**src/rtl/hilo_unit.sv**
```systemverilog
// HI/LO register pair with a multi-cycle MULT/MULTU/DIV/DIVU sequencer that feeds an external
// combinational divider. Optional divide-by-zero trap is enabled by defining HILO_DIV0_TRAP_EN.
module hilo_unit #(
    parameter int unsigned MUL_CYCLES = 2,
    parameter int unsigned DIV_CYCLES = 4
) (
    input  logic        clk,
    input  logic        rst_n,
    input  logic        start,
    input  logic [2:0]  op,
    input  logic [31:0] rs_val,
    input  logic [31:0] rt_val,
    output logic [31:0] div_a,
    output logic [31:0] div_b,
    output logic        div_signed,
    input  logic [31:0] div_lo,
    input  logic [31:0] div_hi,
    output logic        busy,
    output logic        done,
    output logic        div0,
    output logic [31:0] hi,
    output logic [31:0] lo
);

    localparam logic [2:0] OpMult  = 3'd1;
    localparam logic [2:0] OpMultu = 3'd2;
    localparam logic [2:0] OpDiv   = 3'd3;
    localparam logic [2:0] OpDivu  = 3'd4;
    localparam logic [2:0] OpMthi  = 3'd5;
    localparam logic [2:0] OpMtlo  = 3'd6;

    typedef enum logic [1:0] {IDLE, MUL, DIV} state_t;

    state_t      state;
    logic [31:0] cnt;
    logic [31:0] op_a;
    logic [31:0] op_b;
    logic        mul_signed;
    logic [63:0] a_ext;
    logic [63:0] b_ext;
    logic [63:0] product;
    logic        div_trap;

    // Low 64 bits of the product of the extended operands are correct for both signednesses.
    always_comb begin
        a_ext   = mul_signed ? {{32{op_a[31]}}, op_a} : {32'b0, op_a};
        b_ext   = mul_signed ? {{32{op_b[31]}}, op_b} : {32'b0, op_b};
        product = a_ext * b_ext;
    end

`ifdef HILO_DIV0_TRAP_EN
    always_comb div_trap = (div_b == 32'd0);
`else
    always_comb div_trap = 1'b0;
`endif

    always_ff @(posedge clk) begin
        if (!rst_n) begin
            state      <= IDLE;
            cnt        <= 32'd0;
            op_a       <= 32'd0;
            op_b       <= 32'd0;
            mul_signed <= 1'b0;
            div_a      <= 32'd0;
            div_b      <= 32'd0;
            div_signed <= 1'b0;
            busy       <= 1'b0;
            done       <= 1'b0;
            div0       <= 1'b0;
            hi         <= 32'd0;
            lo         <= 32'd0;
        end else begin
            done <= 1'b0;
            div0 <= 1'b0;
            case (state)
                IDLE: begin
                    if (start) begin
                        case (op)
                            OpMult, OpMultu: begin
                                op_a       <= rs_val;
                                op_b       <= rt_val;
                                mul_signed <= (op == OpMult);
                                cnt        <= 32'(MUL_CYCLES - 1);
                                busy       <= 1'b1;
                                state      <= MUL;
                            end
                            OpDiv, OpDivu: begin
                                div_a      <= rs_val;
                                div_b      <= rt_val;
                                div_signed <= (op == OpDiv);
                                cnt        <= 32'(DIV_CYCLES - 1);
                                busy       <= 1'b1;
                                state      <= DIV;
                            end
                            OpMthi:  hi <= rs_val;
                            OpMtlo:  lo <= rs_val;
                            default: ;
                        endcase
                    end
                end
                MUL: begin
                    if (cnt != 32'd0) begin
                        cnt <= cnt - 32'd1;
                    end else begin
                        {hi, lo} <= product;
                        busy     <= 1'b0;
                        done     <= 1'b1;
                        state    <= IDLE;
                    end
                end
                DIV: begin
                    if (cnt != 32'd0) begin
                        cnt <= cnt - 32'd1;
                    end else begin
                        // A trapped divide by zero leaves HI/LO untouched.
                        if (!div_trap) begin
                            hi <= div_hi;
                            lo <= div_lo;
                        end
                        div0  <= div_trap;
                        busy  <= 1'b0;
                        done  <= 1'b1;
                        state <= IDLE;
                    end
                end
                default: begin
                    busy  <= 1'b0;
                    state <= IDLE;
                end
            endcase
        end
    end

endmodule

```
**config.mk**
```make
export PLATFORM = ihp-sg13g2
export DESIGN_NAME = hilo_unit
export DESIGN_NICKNAME = d
export VERILOG_FILES = /design/src/rtl/hilo_unit.sv
export SDC_FILE = /design/constraint.sdc
export NUM_CORES = 2
export LEC_CHECK = 0
export ABC_AREA = 1
export BUFFER_PORTS_ARGS = -buffer_cell sg13g2_buf_2
export CAP_MARGIN = 10
export CORE_ASPECT_RATIO = 0.75
export CORE_UTILIZATION = 45
export CTS_CLUSTER_DIAMETER = 50
export CTS_CLUSTER_SIZE = 8
export DETAILED_ROUTE_END_ITERATION = 6
export GPL_TIMING_DRIVEN = 0
export HOLD_SLACK_MARGIN = 0.03
export MAX_ROUTING_LAYER = Metal4
export PLACE_DENSITY = 0.67
export SLEW_MARGIN = 20
export SYNTH_ARGS = -nofsm -noshare
export SYNTH_HDL_FRONTEND = slang
export SYNTH_SLANG_ARGS = --single-unit
```
**constraint.sdc**
```tcl
create_clock -name clk -period 10.7 [get_ports clk]
set_input_delay 1.605 -clock clk [delete_from_list [all_inputs] [get_ports clk]]
set_output_delay 1.605 -clock clk [all_outputs]
set_load 0.1 [all_outputs]
```
# Word-level counts from Yosys, hierarchy flattened
# Index checks and enable logic that the tools add are counted.
dict set report op_classes {
  multipliers 1
  addsub 1
  n_reduce_logical 16
  eq_ne 17
  n_mux 25
}
# op count
set op_table {}
lappend op_table {{32-bit two-way mux} 10}
lappend op_table {{32-bit one-hot mux with 3 select lines} 2}
lappend op_table {{64-bit two-way mux} 2}
lappend op_table {{32-bit one-hot mux with 2 select lines} 2}
lappend op_table {{64-bit by 64-bit multiplier with 64-bit output} 1}
lappend op_table {{32-bit nonzero test} 1}
lappend op_table {{32-bit by 1-bit subtractor with 32-bit output, second input constant} 1}
lappend op_table {{2-bit inequality test, second input constant} 7}
lappend op_table {{3-bit AND reduction} 4}
lappend op_table {{5-bit AND reduction} 2}
lappend op_table {{3-bit equality test, second input constant} 3}
lappend op_table {{2-bit one-hot mux with 2 select lines} 2}
lappend op_table {{3-bit by 2-bit equality test with 1-bit output, second input constant} 2}
lappend op_table {{2-bit OR reduction} 3}
lappend op_table {{1-bit two-way mux} 4}
lappend op_table {{2-bit two-way mux} 2}
lappend op_table {{4-bit AND reduction} 1}
lappend op_table {{4-bit OR reduction} 1}
lappend op_table {{3-bit by 1-bit equality test with 1-bit output, second input constant} 1}
lappend op_table {{3-bit inequality test, second input constant} 1}
lappend op_table {{3-bit nonzero test} 1}
lappend op_table {{2-bit by 1-bit equality test with 1-bit output, second input constant} 1}
lappend op_table {{2-bit equality test, second input constant} 1}
lappend op_table {{2-bit zero test} 1}
lappend op_table {{4 further kinds} 4}
dict set report word_totals {
  register_bits 230
  in_bits 134
  out_inout_bits 132
}

# Longest topological paths before layout
dict set report logic_depth {
  word_depth 5
  mapped_depth 81
  depth_no_buf 75
}

# Worst setup path after synthesis
# No wires, ideal clock.
dict set report synth_timing {
  path_kind {register to register}
  startpoint {reg op_b[2]}
  endpoint {reg hi[31]}
  stages_incl_launch_ff 57
  t_arrival_ps 4963
  path_slack_ps 5613
  n_path_buf 8
  t_required_ps 10576
  cell_sequence {dfrbpq_1 -> buf_16 -> buf_16 -> buf_8 -> nand2_2 -> inv_1 -> nand3_1 -> buf_1 -> nand3_1 -> nor2b_1 -> buf_4 -> nand2_2 -> buf_8 -> xor2_1 -> xnor2_1 -> xor2_1 -> xor2_1 -> xor2_1 -> (+21 left out) -> nand2_2 -> nand2_2 -> nand2_2 -> nand2_2 -> nand2_2 -> nand2_2 -> nand2_2 -> nand2_2 -> nand3_1 -> buf_4 -> nand2_2 -> nand3_1 -> nand2_2 -> nand2_2 -> nand2_2 -> nand2_2 -> nand3_1 -> a21oi_2}
}
dict set report synth_via {
  elab_chain_cells 4
}
# element line_no
set synth_rtl {}
lappend synth_rtl {{start: declaration} 37} ;# logic [31:0] op_b;
lappend synth_rtl {{start signal: assignment} 81} ;# op_b <= rt_val;
lappend synth_rtl {{64-bit two-way mux} 47} ;# b_ext = mul_signed ? {{32{op_b[31]}}, op_b} : {32'b0, op_b};
lappend synth_rtl {{64-bit by 64-bit multiplier with 64-bit output} 48} ;# product = a_ext * b_ext;
lappend synth_rtl {{32-bit two-way mux} 102} ;# if (cnt != 32'd0) begin
lappend synth_rtl {{32-bit one-hot mux with 3 select lines} 75} ;# case (state)
lappend synth_rtl {{end signal: assignment} 95} ;# OpMthi: hi <= rs_val;
lappend synth_rtl {{end signal: assignment} 105} ;# {hi, lo} <= product;
lappend synth_rtl {{end signal: assignment} 117} ;# hi <= div_hi;
lappend synth_rtl {{end: declaration} 21} ;# output logic [31:0] hi,
# No other way between the ends. The select of a mux whose other input is x is not followed.
# A chain may end at the register's enable or synchronous reset.

# Worst setup path in the final report
dict set report layout_timing {
  startpoint {reg mul_signed}
  endpoint {reg hi[31]}
}
dict set report layout_via {
  elab_chain_cells 4
  elab_cells_between_ends 5
}
# element line_no
set layout_rtl {}
lappend layout_rtl {{start: declaration} 38} ;# logic mul_signed;
lappend layout_rtl {{start signal: assignment} 82} ;# mul_signed <= (op == OpMult);
lappend layout_rtl {{64-bit two-way mux, on equally long branches} {46, 47}}
lappend layout_rtl {{64-bit by 64-bit multiplier with 64-bit output *} 48}
lappend layout_rtl {{32-bit two-way mux *} 102}
lappend layout_rtl {{32-bit one-hot mux with 3 select lines *} 75}
# Mark *: on every way between the ends. The rest lies on a longest branch, timed or not. The select of a mux whose other input is x is not followed.

==> reports/summary.txt <==
Run status - finished, final reports clean
Routed len/inst - 30.7 microns
Netlist cell types - 41
Final setup skew - 0.0201 ns
Routed Wire Length - 366,000 microns
Ranking of synthesized cells by area - xor2_1, xnor2_1, nand2_1
FF-to-FF Start - mul_signed
Fin crit share - 0.742
First-pass GRT wire length - 521,000 microns
Core region area - 266,000 sq um
Sequential share of the synthesized area - 0.0938
YS warnings - 1
Min Tclk post-route - 7.94 ns
DIE AREA - 305,000 sq um
Largest net degree at the start of global routing - 9
Initial Util - 0.452
Worst EP required - 10.88 ns
Final setup margin - 2.76 ns
Reg2reg path depth - 47
Vias in the first global route - 69,300
Hold Path Origin - div_b[10]
Min-Delay Endpoint - div_b[10]
Die H - 483 microns
Critical path class - reg2reg
Share of the synthesized area in the top cell type - 0.157
Cells after Synth - 11,100
Final core occ - 0.489
1st-pass router iterations - 5
N_taps - 0
Yosys top cell by area - xor2_1
CTS Buf Count - 60
Max-fanout violation count - 0
Initial antenna violation count - 2
Synthesized flop and latch total - 230
Dpl hpwl - 327,000 microns
Share of layout cells above drive strength 1 - 0.0966
Setup TNS - 0 ns
Critical Path Max Stage Delay - 0.53 ns
DR iter-0 viols - 5,110
Htree depth - 3
Relative slew slack - 0.750
Placed Area - 126,000 sq um
Max-cap violations - 0
ANT nets after route - 0
Clock slew at reported path FFs - 0.03 ns
R2r setup slk - 2.76 ns
Final hold vios - 0
IO buf count - 230
DIE WIDTH - 632 microns
Commonest non-fill, non-tap cells in the layout - nand2_1, xor2_1, xnor2_1
Site Rows - 118
Tot Pwr - 0.00900 W
Avg Inst Size Synth - 10.9 sq um
Setup crit end kind - register
RSZ-0062 raised after global routing - false
Nets - 12,000
Place WS - 2.96 ns
Clk Latency, worst-skew pair - 0.31 ns
Area delta synth->final - 8.11%
Num Clock Sinks - 230
Most common cell after layout, fill and taps aside - nand2_1
CTS tree - built
CTS max path bufs - 3
Remaining DRCs - 0
# resized after CTS - 0
Cts hold-fix bufs - 0
Root buffer selected by CTS - buf_16
VDD IR max - 6.51 mV
HP Class - reg2reg
DR vias - 71,800
Tot GR Track Use - 0.205
Worst Tran Pin Value - 0.627 ns
Crit Path Max Fanout - 8
Post-synthesis cell area - 120,000 sq um
DR vias/cell - 6.01
Depth of the worst hold-timing path - 2
Leakage - 9110 nW
Top-level port count - 266
Max Slew Vio Count - 0
Design Area, Final - 130,000 sq um
# setup viols final - 0
Routability-driven placement congestion ratio - 0.680
Achievable Freq - 0.126 GHz
Crit start category - register
Global route overflow - 0
ANT cells - 0
Slowest cell on crit path - a21oi_1
CP Data Arrival Time - 8.12 ns
Cell Pwr Density - 69.3 nW/um^2
Reg2reg end - hi[31]
Post-CTS setup buffer count - 0
[stage by stage]
stage               cells  hold slack, ns
detailed placement  11800           0.278
floorplan           11300           0.262
CTS                 11900           0.285
global route        11900           0.297
finish              11900           0.285
global placement    11500           0.274
[layer usage]
layer   part of all wire  global-route usage  vias up  routed length (microns)
Metal3              0.54               0.296     2865                   197000
Metal5                 0                   -        -                        0
Metal4             0.057             0.00620        0                    20900
Metal2              0.41               0.294    32900                   149000
Metal1                 -                   -    36000                        -
[cell usage after synthesis (all sizes together)]
library cell,count
or3,1
tielo,1
xnor2,1263
nand4,15
xor2,1302
dfrbpq,230
nor2,922
a22oi,61
nor4,1
tiehi,1
nand3b,24
nor2b,339
or2,31
buf,608
inv,1271
a21oi,1049
a221oi,71
nand2b,251
nor3,19
a21o,345
mux2,3
o21ai,539
nand2,2066
and2,332
nand3,327
[cell type report]
class | instances | area [sq um]
Fill cell | 16600 | 136000
Multi-Input combinational cell | 8961 | 93100
Sequential cell | 230 | 11300
Buffer | 608 | 8710
Inverter | 1271 | 7100
Timing Repair Buffer | 533 | 4290
Clock buffer | 86 | 3640
Tie cell | 231 | 1680
Clock inverter | 20 | 156
[state kept, by name, indices dropped and copies added (netlist names), 2 cells and up]
signal  cells
cnt        32
div_a      32
div_b      32
hi         32
lo         32
op_a       32
op_b       32
state       2
[critical path, delay by kind of cell (launching register included)]
family          cells  cell delay, ns
xor+xnor           12            1.91
simple gates       15            1.52
buf+inv            16            3.24
compound gates      4            0.92
flops               1            0.18
[cells by family after synthesis]
logic type      count (synthesis)  synth area share
flops                         230            0.0938
buf+inv                      1879             0.132
simple gates                 4328             0.292
xor+xnor                     2565             0.310
other cells                     2          0.000121
compound gates               2065             0.172
mux                             3          0.000453
[worst max-delay path by stage]
stage               cells past startpoint  endpoint        from  slack [ns]
global placement                       52    hi[31]    op_a[11]        4.36
global route                           48    hi[31]  mul_signed        2.20
floorplan                              56    hi[31]     op_b[2]        5.61
detailed placement                     46    hi[31]  mul_signed        2.96
CTS                                    46    hi[31]  mul_signed        2.90
finish                                 47    hi[31]  mul_signed        2.76
[power breakdown]
part	switching [W]	internal (W)
combinational	0.00380	0.00224
sequential	0.0000625	0.00136
clock	0.000433	0.00109
(Power assumes the default switching activity.)
